[src/rtl/sweep_pkg.sv]
// ============================================================================
// sweep_pkg : shared state encoding and default widths for the sweep controller
// Rev 1.0
// ============================================================================
`default_nettype none

package sweep_pkg;

  localparam int COUNTER_WIDTH_DEF = 8;
  localparam int DIV_WIDTH_DEF     = 16;

  typedef enum logic [2:0] {
    ST_IDLE  = 3'd0,
    ST_CLEAR = 3'd1,
    ST_RUN   = 3'd2,
    ST_PAUSE = 3'd3,
    ST_DONE  = 3'd4
  } sweep_state_e;

endpackage

`default_nettype wire

[src/rtl/sweep_prescaler.sv]
// ============================================================================
// sweep_prescaler : step-rate divider, one tick every (div + 1) running cycles
// Rev 1.0
// ============================================================================
`default_nettype none

module sweep_prescaler
  import sweep_pkg::*;
#(
  parameter int DIV_WIDTH = DIV_WIDTH_DEF
) (
  input  logic                 clk,
  input  logic                 rst,
  input  logic                 run,
  input  logic                 clr,
  input  logic [DIV_WIDTH-1:0] div,
  output logic                 tick
);

  logic [DIV_WIDTH-1:0] cnt_q;
  logic [DIV_WIDTH-1:0] cnt_d;
  logic                 at_end;

  assign at_end = (cnt_q == div);

  // Clear wins over run so the first running cycle always starts from zero.
  assign tick = run && !clr && at_end;

  always_comb begin
    cnt_d = cnt_q;
    if (clr) begin
      cnt_d = '0;
    end else if (run) begin
      if (at_end) begin
        cnt_d = '0;
      end else begin
        cnt_d = cnt_q + DIV_WIDTH'(1);
      end
    end
  end

  always_ff @(posedge clk) begin
    if (rst) begin
      cnt_q <= '0;
    end else begin
      cnt_q <= cnt_d;
    end
  end

endmodule

`default_nettype wire

[src/rtl/sweep_ctrl.sv]
// ============================================================================
// sweep_ctrl : run controller for a bouncing shift register sweep
// Rev 1.0
// ============================================================================
`default_nettype none

module sweep_ctrl
  import sweep_pkg::*;
#(
  parameter int COUNTER_WIDTH = COUNTER_WIDTH_DEF,
  parameter int DIV_WIDTH     = DIV_WIDTH_DEF
) (
  input  logic                     clk,
  input  logic                     rst,
  input  logic                     start,
  input  logic                     stop,
  input  logic                     pause,
  input  logic [DIV_WIDTH-1:0]     div_val,
  input  logic [COUNTER_WIDTH-1:0] n_sweeps,
  input  logic                     tc_in,
  output logic                     shift_ena,
  output logic                     shreg_rstna,
  output logic                     busy,
  output logic                     done,
  output logic                     aborted,
  output logic [COUNTER_WIDTH-1:0] sweep_cnt
);

  sweep_state_e             state_q,     state_d;
  logic [DIV_WIDTH-1:0]     div_q,       div_d;
  logic [COUNTER_WIDTH-1:0] target_q,    target_d;
  logic [COUNTER_WIDTH-1:0] cnt_q,       cnt_d;
  logic                     shift_ena_q, shift_ena_d;
  logic                     aborted_q,   aborted_d;

  logic [COUNTER_WIDTH-1:0] cnt_inc;
  logic                     active;
  logic                     reached;
  logic                     presc_tick;

  assign cnt_inc = cnt_q + COUNTER_WIDTH'(1);
  assign active  = (state_q == ST_RUN) || (state_q == ST_PAUSE);
  assign reached = tc_in && (target_q != '0) && (cnt_inc == target_q);

  // The divider advances on every cycle that ends in RUN, including resume.
  sweep_prescaler #(
    .DIV_WIDTH (DIV_WIDTH)
  ) u_prescaler (
    .clk  (clk),
    .rst  (rst),
    .run  (state_d == ST_RUN),
    .clr  (state_q == ST_CLEAR),
    .div  (div_q),
    .tick (presc_tick)
  );

  always_comb begin
    state_d   = state_q;
    div_d     = div_q;
    target_d  = target_q;
    cnt_d     = cnt_q;
    aborted_d = 1'b0;

    case (state_q)
      ST_IDLE: begin
        if (start) begin
          state_d  = ST_CLEAR;
          div_d    = div_val;
          target_d = n_sweeps;
          cnt_d    = '0;
        end
      end
      ST_CLEAR: begin
        state_d = ST_RUN;
      end
      ST_RUN, ST_PAUSE: begin
        if (tc_in) begin
          cnt_d = cnt_inc;
        end
        // Abort outranks completion, which outranks pause handling.
        if (stop) begin
          state_d   = ST_DONE;
          aborted_d = 1'b1;
        end else if (reached) begin
          state_d = ST_DONE;
        end else if ((state_q == ST_RUN) && pause) begin
          state_d = ST_PAUSE;
        end else if ((state_q == ST_PAUSE) && !pause) begin
          state_d = ST_RUN;
        end
      end
      ST_DONE: begin
        state_d = ST_IDLE;
      end
      default: begin
        state_d = ST_IDLE;
      end
    endcase

    shift_ena_d = presc_tick && (state_d == ST_RUN);
  end

  always_ff @(posedge clk) begin
    if (rst) begin
      state_q     <= ST_IDLE;
      div_q       <= '0;
      target_q    <= '0;
      cnt_q       <= '0;
      shift_ena_q <= 1'b0;
      aborted_q   <= 1'b0;
    end else begin
      state_q     <= state_d;
      div_q       <= div_d;
      target_q    <= target_d;
      cnt_q       <= cnt_d;
      shift_ena_q <= shift_ena_d;
      aborted_q   <= aborted_d;
    end
  end

  assign shift_ena   = shift_ena_q;
  assign shreg_rstna = (state_q != ST_CLEAR);
  assign busy        = active;
  assign done        = (state_q == ST_DONE);
  assign aborted     = aborted_q;
  assign sweep_cnt   = cnt_q;

endmodule

`default_nettype wire

[config.mk]
export PLATFORM = ihp-sg13g2
export DESIGN_NAME = sweep_ctrl
export DESIGN_NICKNAME = d
export VERILOG_FILES = /design/src/rtl/sweep_pkg.sv /design/src/rtl/sweep_prescaler.sv /design/src/rtl/sweep_ctrl.sv
export SDC_FILE = /design/constraint.sdc
export NUM_CORES = 1
export LEC_CHECK = 0
export BUFFER_PORTS_ARGS = -buffer_cell sg13g2_buf_2
export CAP_MARGIN = 20
export CORE_UTILIZATION = 52
export DETAILED_ROUTE_END_ITERATION = 7
export PLACE_DENSITY = 0.89
export SLEW_MARGIN = 20
export SYNTH_ARGS = -nofsm -noshare
export SYNTH_HDL_FRONTEND = slang
export SYNTH_SLANG_ARGS = --single-unit
[constraint.sdc]
create_clock -name clk -period 1.8 [get_ports clk]
set_clock_uncertainty 0.2 [all_clocks]
set_input_delay 0.09 -clock clk [delete_from_list [all_inputs] [get_ports clk]]
set_output_delay 0.09 -clock clk [all_outputs]
set_load 0.01 [all_outputs]
Yosys cells after proc, flatten, opt, wreduce, memory -nomap -nowiden
Cells that the tools add are included.

Bits in registers: 53. Latch bits: 0. RAM bits: 0. ROM bits: 0. Input port bits: 30. Output and inout bits: 13. Logic and storage cells: 49. Memories kept: 0.

Add/sub/neg operators: 2. Multiply operators: 0. Divide/modulo/power cells: 0. Order comparisons: 0. Eq/ne operators: 10. Shifts and indexed selects: 0. Muxes and demuxes: 11. Bitwise operators: 1. Reduce and logical (&&, ||, !) cells: 18.

Operators by type and width (number): 16-bit by 1-bit adder with 16-bit output (second input constant) (1); 16-bit == test (1); 16-bit two-way mux (1); 8-bit two-way mux (2); 8-bit case mux with 2 select lines (1); 3-bit two-way mux (5); 3-bit by 2-bit == test with 1-bit output (second input constant) (3); 3-bit case mux with 3 select lines (1); 8-bit by 1-bit adder with 8-bit output (second input constant) (1); 8-bit == test (1); 8-bit nonzero test (1); 1-bit logical AND (7); 2-bit OR reduction (3); 2-bit != test (second input constant) (2); 3-bit by 1-bit == test with 1-bit output (second input constant) (1); 3-bit == test (second input constant) (1); 3-bit zero test (1); 3-bit by 1-bit != test with 1-bit output (second input constant) (1); 3-bit AND reduction (1); 1-bit zero test (2); 2-bit AND reduction (1); 2-bit nonzero test (1); 1-bit logical OR (1); 1-bit two-way mux (1); 1-bit inverter (1).

Depth between registers and ports, before layout
Gate-level depths: netlist of run 1.

Word-level depth: 11. Gate-level depth with buffers: 10. Mapped depth without buffers: 8.

Modules after synthesis
A second synthesis of run 1 with hierarchy kept.

Cells, all modules: 332. Area total of the unflattened synthesis: 5305.2 µm².

By module, submodules not included: sweep_ctrl (times used 1, cells each 236, area each 3614.2 µm², sequential area each 1812.6 µm²); sweep_prescaler (times used 1, cells each 96, area each 1691.0 µm², sequential area each 783.8 µm²).

Least setup slack after synthesis of run 1
OpenSTA, ideal clock, no wires.

Path type: register to register. Start: register cnt_q[2], in the netlist sweep_cnt[2]. End: register u_prescaler.cnt_q[14]. Library setup time: 0.119 ns. Data arrival time: 1.432 ns. Required time: 1.481 ns. Setup slack: 0.050 ns. Stages on the path, launching flop included: 11. Path buffers: 3. Period minus slack after synthesis: 1.750 ns. Path through: dfrbpq_1 -> nand4_1 -> buf_4 -> nor2_2 -> mux2_1 -> or4_1 -> a21o_1 -> buf_8 -> and2_1 -> buf_8 -> a21o_1.

Longest elaborated chain between the ends: 7.

Ends and longest elaborated chain: from (decl) (RTL line sweep_ctrl.sv:32) `logic [COUNTER_WIDTH-1:0] cnt_q, cnt_d;`; from (signal assigned) (RTL line sweep_ctrl.sv:115) `cnt_q <= cnt_d;`; 8-bit by 1-bit adder with 8-bit output (RTL line sweep_ctrl.sv:41) `assign cnt_inc = cnt_q + COUNTER_WIDTH'(1);`; 8-bit == test (RTL line sweep_ctrl.sv:43) `assign reached = tc_in && (target_q != '0) && (cnt_inc == target_q);`; 1-bit logical AND (RTL line sweep_ctrl.sv:43); 3-bit two-way mux (RTL line sweep_ctrl.sv:84) `end else if (reached) begin`; 3-bit two-way mux (RTL line sweep_ctrl.sv:81) `if (stop) begin`; 3-bit case mux with 3 select lines (RTL line sweep_ctrl.sv:64) `case (state_q)`; 3-bit by 2-bit == test with 1-bit output (RTL line sweep_ctrl.sv:51) `.run (state_d == ST_RUN),`; to (signal assigned) (RTL line sweep_prescaler.sv:46) `cnt_q <= cnt_d;`; to (decl) (RTL line sweep_prescaler.sv:20) `logic [DIV_WIDTH-1:0] cnt_q;`.

No other way between the ends. A chain may end at the register's enable or synchronous reset.

Worst setup path after layout of run 1
Start: register cnt_q[3], in the netlist sweep_cnt[3]. End: register u_prescaler.cnt_q[6].

The elaborated chain is that of the path after synthesis.

==> results by group, run 1 <==
GRT
  – Largest net degree at the start of global routing: 9
  – Vias in the first global route: 2761
  – Overall Global Routing Usage: 0.0805
  – First-pass GRT wire length: 17700 um
  – Initial antenna violation count: 0
  – GRT overflow: 0

Yosys
  – Mean Syn Cell Area: about 15 sq um
  – Top-area cell type share of the netlist area: 0.474
  – Prevailing post-synth register cell: dfrbpq_1
  – Synthesized area: ~5500 sq um
  – Most frequent cell after synthesis: nand2_1
  – Synth unique cells: 28
  – Register area share after synthesis: 0.474
  – Area contributors post-synth: dfrbpq_1 (47%), nand2_1 (11%), a21oi_1 (9.3%)
  – Synth Register Bits: 53
  – Warning count from the yosys run: 1
  – Cell taking the most area after synthesis: dfrbpq_1
  – Commonest cells in the netlist: nand2_1 (80), a21oi_1 (56), dfrbpq_1 (53)
  – Gate Count Post-Synth: roughly 360

Clocking
  – Reg clk slew, reported paths: 0.05 ns
  – CTS tree: done
  – CTS max path bufs: 2
  – H-tree level count: 3
  – Clk Latency, worst-skew pair: 0.23 ns
  – Root Buffer: buf_4
  – Sinks on Clock Net: 53
  – TritonCTS Buffers: 9

Layout
  – Post-route core utilization: 0.693
  – Post-route cell area: between 6000 and 7000 sq um
  – N_diodes: 0
  – Share of cells above drive strength 1: 0.125
  – Nets: 541
  – Synth-to-Final Area Change: 27.2%

Placement
  – Dpl cell area: 6250 sq um
  – IO Port Bufs: 42
  – Hpwl dp: between 8000 and 9000 um
  – Placer congestion estimate: 0.507

Timing
  – Setup TNS Final: 0 ns
  – Endpoints failing setup: 0
  – Fin crit share: 0.994
  – Fin crit period: 1.79 ns
  – Worst slew margin: 0.844
  – Final-report max-slew violation count: 0
  – WHS: 0.0453 ns
  – Endpoints failing hold: 0
  – Slew at the pin closest to its max-slew limit: 0.391 ns
  – Max frequency: 559 MHz
  – Max-fanout violation count: 0

Pwr
  – Peak VDD IR: 6.57 mV
  – Flop pwr share: 0.692
  – Net Sw Power: 437 uW
  – Power per cell area: 345 nW/um^2
  – Logic pwr share: 0.125
  – Internal Pwr Total: 1970 uW
  – Leak: 0.231 uW
  – Sw frac: 0.182
  – Clk pwr share: 0.183

Floorplanning
  – Die width: roughly 140 um
  – Initial Util: 0.545
  – # rows: 26
  – Ports: 43
  – Die ar.: 18900 sq um
  – Core area: 10000 sq um
  – # Taps: 0
  – Die height: ~140 um

Drt
  – Drt first pass iters: 4
  – DRT iter0 DRCs: 174
  – Drt drc: 0
  – Routed Antenna Nets: 0
  – Vias: 2913
  – Vias/cell: 5.69
  – Wire per inst: 22.2 um
  – Routed Wire Length: 11300 um

Setup path
  – Crit path DAT: 1.70 ns
  – Worst Setup Path Type: reg -> reg
  – Critical Path Fanout Max: 8
  – Required time of the critical path: 1.71 ns
  – Crit. End Element: register
  – Startpoint types: register

Outcome
  – Status: completed

Job
  – Number of max-cap violations: 0

Hold path
  – Worst hold path type: in -> reg
## power by group through the flow
stage / sequential (uW) / clock, uW / combinational, uW
global route: 1670 / 490 / 332
detailed placement: 1690 / 0 / 242
floorplan: 1680 / 0 / 173
CTS: 1660 / 452 / 279
finish: 1660 / 441 / 300
global placement: 1680 / 0 / 232
## cells by family after synthesis
kind of cell / count (synthesis) / share of synthesized area
and+or+nand+nor: 170 / 0.263
AOI/OAI and AO/OA: 80 / 0.141
DFF: 53 / 0.474
buffers and inverters: 33 / 0.0510
xor gates and xnor gates: 21 / 0.0557
muxes: 4 / 0.0133
other: 1 / 0.00133
## metal layers
layer / vias up / routed length, um / share of wire / global-route usage
Metal4: 4 / 659 / 0.058 / 0.000975
Metal1: 1523 / - / - / -
Metal5: - / 73 / 0.0064 / 0
Metal2: 1282 / 6110 / 0.54 / 0.224
Metal3: 104 / 4500 / 0.40 / 0.112
## cell type report
class,count,area (sq um)
fill,486,3080
multi-input combinational,275,2630
sequential,53,2600
timing repair buffer,106,1140
tie,53,385
clock buffer,9,131
inverter,13,70.8
clock inverter,3,16.3
## placed cells by master (no fill, tap or decap), types with 16 or more instances in the layout
cell | synthesis | routed
buf_1 | 15 | 32
nor2_1 | 16 | 16
a21oi_1 | 56 | 55
dfrbpq_1 | 53 | 53
nor3_1 | 16 | 16
tiehi | 1 | 53
xor2_1 | 18 | 18
buf_2 | 0 | 43
inv_1 | 13 | 16
nand2_1 | 80 | 80
dlygate4sd3_1 | 0 | 27
## sequential cells by signal (all words and copies together), names as in the netlist
register,count
state_q,3
shift_ena,1
sweep_cnt,8
u_prescaler.cnt_q,16
div_q,16
aborted,1
target_q,8
## worst paths after layout
| path | start | end | slack, ns | cells after the start |
|---|---|---|---|---|
| max | sweep_cnt[3] | u_prescaler.cnt_q[6] | 0.01 | 9 |
| min | tc_in | sweep_cnt[2] | 0.05 | 4 |
| max reg2reg | sweep_cnt[3] | u_prescaler.cnt_q[6] | 0.01 | 9 |
| min reg2reg | div_q[10] | div_q[10] | 0.12 | 2 |
## per-stage QoR
stage	setup WS [ns]	power (uW)	std cells
after floorplan	0.0495	1850	414
after global placement	0.0237	1920	467
after detailed placement	-0.0597	1930	467
after CTS	0.0225	2390	507
after global routing	-0.0681	2490	512
final	0.0115	2400	512
## critical path, cell delays in order, from the launching register on
cell and delay (ns):
dfrbpq_1 0.20, nand4_1 0.16, buf_4 0.12, nor2_2 0.09, mux2_1 0.18, or4_1 0.22
a21o_2 0.18, and2_2 0.11, buf_4 0.09, a21o_1 0.11
## timing repair
item,CTS,global route
pin swaps,1,6
hold endpoints to repair,31,0
gates resized for setup,0,15
setup endpoints to repair,15,16
setup buffers,1,5
hold buffers,27,0
Power figures use the tool's default switching activity.
==> run 2, diff against run 1 <==
- CELL_PAD_IN_SITES_DETAIL_PLACEMENT: unset -> 0
- CELL_PAD_IN_SITES_GLOBAL_PLACEMENT: unset -> 2
- CORE_UTILIZATION: 52 -> 34
- PLACE_DENSITY: 0.89 -> 0.9
- SETUP_SLACK_MARGIN: unset -> 0.2
==> results by group, run 2 (synthesis results as in run 1) <==
Outcome
  – Status: completed

Job
  – Number of max-cap violations: 0

Clocking
  – Root Buffer: buf_4
  – Reg clk slew, reported paths: 0.06 ns
  – H-tree level count: 3
  – TritonCTS Buffers: 9
  – Sinks on Clock Net: 53
  – CTS tree: done
  – Clk Latency, worst-skew pair: 0.24 ns
  – CTS max path bufs: 2

GRT
  – Largest net degree at the start of global routing: 9
  – GRT overflow: 0
  – Grt Metal2 use: 0.157
  – Vias in the first global route: 2965
  – Top Usage Layer GRT: Metal2
  – Overall Global Routing Usage: 0.0603
  – Initial antenna violation count: 0
  – First-pass GRT wire length: 18300 um
  – GR Util Metal4: 0
  – Metal3 Track Usage GR: 0.0919

Drt
  – Routed Wire Length: 11200 um
  – Routed Antenna Nets: 0
  – Vias: 2835
  – Vias/cell: about 5.4
  – Drt first pass iters: 4
  – DRT iter0 DRCs: 175
  – Wire per inst: 21.5 um
  – Drt drc: 0

Placement
  – IO Port Bufs: 42
  – Dpl cell area: 6300 sq um
  – Hpwl dp: 8480 um
  – Placer congestion estimate: 0.492

Layout
  – N_diodes: 0
  – Biggest regs: div_q (16), u_prescaler.cnt_q (16)
  – Synth-to-Final Area Change: 30.1%
  – Share of cells above drive strength 1: 0.149
  – Nets: between 500 and 600
  – Post-route core utilization: 0.452
  – Commonest cells after routing, fill and taps aside: nand2_1 (79), a21oi_1 (53), tiehi (53), dfrbpq_1 (48), buf_2 (47)
  – Post-route cell area: 7120 sq um
  – Commonest non-fill, non-tap cell in the layout: nand2_1
  – Fillers: 995

Pwr
  – Power per cell area: about 340 nW/um^2
  – Peak VDD IR: 6.83 mV
  – Total power: 2450 uW
  – Leak: about 0.57 uW

Setup path
  – Startpoint types: register
  – Crit. End Element: register
  – Worst R2R Start: sweep_cnt[3]
  – Number of cells on the worst reg-to-reg path: 9
  – Required time of the critical path: 1.72 ns
  – Worst Setup SP: sweep_cnt[3]
  – Crit path DAT: around 1.6 ns
  – Critical Path Fanout Max: 4
  – Worst Setup Path Type: reg -> reg

Floorplanning
  – Die width: 162 um
  – Initial Util: 0.348
  – Die ar.: 26200 sq um
  – # Taps: 0
  – # rows: 33
  – Ports: 43
  – Core area: 15700 sq um
  – Die height: between 150 and 200 um

Timing
  – Slew at the pin closest to its max-slew limit: ~0.3 ns
  – Fin crit period: around 1.7 ns
  – Final-report max-slew violation count: 0
  – RSZ-0062 raised after global routing: yes
  – Worst slew margin: 0.881
  – Max-fanout violation count: 0
  – Setup TNS Final: 0 ns
  – Endpoints failing setup: 0
  – Max frequency: 590 MHz
  – Endpoints failing hold: 0
  – Fin crit share: 0.941

Hold path
  – Min-Delay Path Depth: 4
  – Worst hold path type: in -> reg
  – Worst Hold Launch: tc_in
[run 2: layout make-up]
| cell class | instances | area (sq um) | share of cell area |
|---|---|---|---|
| sequential | 53 | 2610 | 0.366 |
| inverter | 13 | 70.8 | 0.00993 |
| timing repair buffer | 115 | 1240 | 0.175 |
| multi-input combinational | 275 | 2650 | 0.372 |
| tie | 53 | 385 | 0.0540 |
| clock buffer | 12 | 152 | 0.0214 |
| clock inverter | 3 | 16.3 | 0.00229 |
[run 2: power breakdown]
group | internal, uW | switching, uW | total (uW)
Combinational | 149 | 164 | 313
Sequential | 1640 | 22.7 | 1660
Clock | 208 | 264 | 473
[run 2: path summary, 6_finish.rpt]
check | slack (ns) | endpoint
setup reg to reg | 0.11 | u_prescaler.cnt_q[5]
setup / recovery | 0.11 | u_prescaler.cnt_q[5]
hold reg to reg | 0.12 | div_q[14]
hold / removal | 0.05 | sweep_cnt[2]
[run 2: timing repair]
action                     4_1_cts  5_1_grt
setup buffers                   11        1
gates cloned                     0        0
pin swaps                        4        8
hold endpoints to repair        30        0
hold buffers                    27        0
setup endpoints to repair       16       25
resized for setup               14       10
[run 2: stage by stage]
stage	instances	setup WS (ns)	hold slack, ns
floorplan	414	0.133	-0.0109
global route	524	0.0174	0.0344
CTS	523	0.145	0.0133
detailed placement	470	0.0694	0.0661
finish	524	0.107	0.0497
global placement	470	0.106	0.0625
[run 2: per-layer routing]
metal / up-vias / wire length, um
Metal1: 1538 / -
Metal2: 1234 / 6170
Metal3: 63 / 4740
Metal4: 0 / 328
Metal5: - / 0
[run 2: worst max-delay path, stage by stage, from the launching register on]
cell,delay [ns]
dfrbpq_2,0.20
buf_2,0.08
xor2_1,0.16
mux2_1,0.15
a21oi_2,0.06
or4_1,0.23
a21o_2,0.17
and2_2,0.11
buf_2,0.09
a21o_1,0.11
==> run 3, diff against run 2 <==
- clock period: 1.8 -> 1.5 ns (I/O delays scaled with it)
==> results by group, run 3 (synthesis results as in run 1) <==
GRT
  – Initial antenna violation count: 0
  – Overall Global Routing Usage: 0.0612
  – Vias in the first global route: between 3000 and 4000
  – Largest net degree at the start of global routing: 9
  – First-pass GRT wire length: 18600 um
  – GRT overflow: 0

Pwr
  – Leak: 0.550 uW
  – Peak VDD IR: 8.10 mV
  – Power per cell area: around 400 nW/um^2

Floorplanning
  – Die height: 162 um
  – # Taps: 0
  – Initial Util: 0.348
  – Die ar.: between 20000 and 30000 sq um
  – Ports: 43
  – Die width: 162 um
  – # rows: 33
  – Core area: roughly 16000 sq um

Layout
  – Post-route core utilization: 0.477
  – Commonest non-fill, non-tap cell in the layout: nand2_1
  – Synth-to-Final Area Change: 37.2%
  – N_diodes: 0
  – Post-route cell area: 7510 sq um
  – Nets: 591
  – Share of cells above drive strength 1: 0.175
  – Fillers: 959
  – Biggest regs: div_q (16), u_prescaler.cnt_q (16)
  – Commonest cells after routing, fill and taps aside: nand2_1 (78), buf_1 (61), buf_2 (59), a21oi_1 (53), tiehi (53)

Setup path
  – Startpoint types: register
  – R2r setup slk: -0.18 ns
  – Crit path DAT: 1.60 ns
  – Worst Setup Path Type: reg -> reg
  – Critical Path Fanout Max: 7
  – Crit. End Element: register
  – Required time of the critical path: 1.43 ns

Timing
  – Endpoints failing hold: 0
  – Max-fanout violation count: 0
  – Final-report max-slew violation count: 0
  – Max frequency: 597 MHz
  – RSZ-0062 raised after global routing: yes
  – Fin crit period: 1.68 ns
  – Post-route setup slack: -0.176 ns
  – Slew at the pin closest to its max-slew limit: 0.201 ns
  – Setup TNS Final: -2.96 ns
  – Fin crit share: 1.12
  – Endpoints failing setup: 20
  – Worst slew margin: 0.920

Drt
  – Vias/cell: 5.19
  – DRT iter0 DRCs: 169
  – Wire per inst: roughly 20 um
  – DRT Metal2 WL: 6000 um
  – Drt first pass iters: 4
  – Routed Antenna Nets: 0
  – Metal3 wire len: 4820 um
  – Drt drc: 0
  – Vias: roughly 3000
  – Metal4 wire len: between 400 and 500 um
  – Routed Wire Length: 11300 um

Outcome
  – Failing checks: setup timing
  – Status: complete, but fails checks

Clocking
  – CTS max path bufs: 2
  – Root Buffer: buf_4
  – TritonCTS Buffers: 9
  – CTS tree: done
  – H-tree level count: 3
  – Reg clk slew, reported paths: 0.06 ns
  – Clk Latency, worst-skew pair: roughly 0.24 ns
  – Sinks on Clock Net: 53

Hold path
  – Worst hold path type: in -> reg

Job
  – Number of max-cap violations: 0

Placement
  – Placer congestion estimate: 0.490
  – IO Port Bufs: 42
  – Dpl cell area: between 6000 and 7000 sq um
  – Hpwl dp: 8670 um
[run 3: cell count changes in the layout (fill, tap and decap cells not counted), sizes merged]
cell	previous run	this run
dlygate4sd2	0	1
dlygate4sd3	27	28
buf	100	140
[run 3: cell type report]
type	count	area (sq um)	share of cell area
flip-flops and latches	53	2610	0.347
multi-input cells	275	2650	0.352
repair buffers	156	1630	0.216
clock inverters	3	16.3	0.00217
clock buffers	13	160	0.0213
inverters	13	74.4	0.00990
tie cells	53	385	0.0512
[run 3: routing by layer]
metal / vias up / part of all wire / track usage
Metal5: - / 0 / 0
Metal4: 0 / 0.040 / 0.000346
Metal3: 73 / 0.43 / 0.0948
Metal2: 1242 / 0.53 / 0.157
Metal1: 1624 / - / -
[run 3: critical path: stages, from the launching register on]
cell and delay, ns:
dfrbpq_2 0.20, nand4_1 0.12, buf_4 0.11, buf_4 0.07, xor2_1 0.07, a221oi_1 0.08
or4_1 0.24, a21o_2 0.17, and2_2 0.11, buf_8 0.08, a21o_1 0.10
[run 3: what timing repair did]
item                                   4_1_cts  5_1_grt
pin swaps                                   10       11
cloned                                       0        0
setup endpoints to repair                   26       41
resized for setup                            8       18
setup buffers                               11        5
endpoints found under the hold margin       34        0
hold buffers                                29        0
[run 3: worst paths after layout]
check,cells past startpoint,to,from
worst max-delay path,10,u_prescaler.cnt_q[7],sweep_cnt[2]
worst min-delay path,5,sweep_cnt[2],tc_in
worst max register to register,10,u_prescaler.cnt_q[7],sweep_cnt[2]
worst min register to register,2,div_q[2],div_q[2]
[run 3: where the power goes]
part	switching [uW]	internal, uW	total, uW
clock network	322	257	580
logic	201	210	411
registers	25.3	1970	1990
total	548	2440	2980
[run 3: metrics by stage]
stage	setup slack (ns)	hold WS [ns]	power, uW	instances
after CTS	-0.156	0.0102	3000	561
after global routing	-0.257	0.0248	3120	566
after detailed placement	-0.176	0.0511	2360	505
final	-0.176	0.0311	2980	566
after floorplan	-0.167	-0.0259	2230	414
after global placement	-0.145	0.0471	2360	505
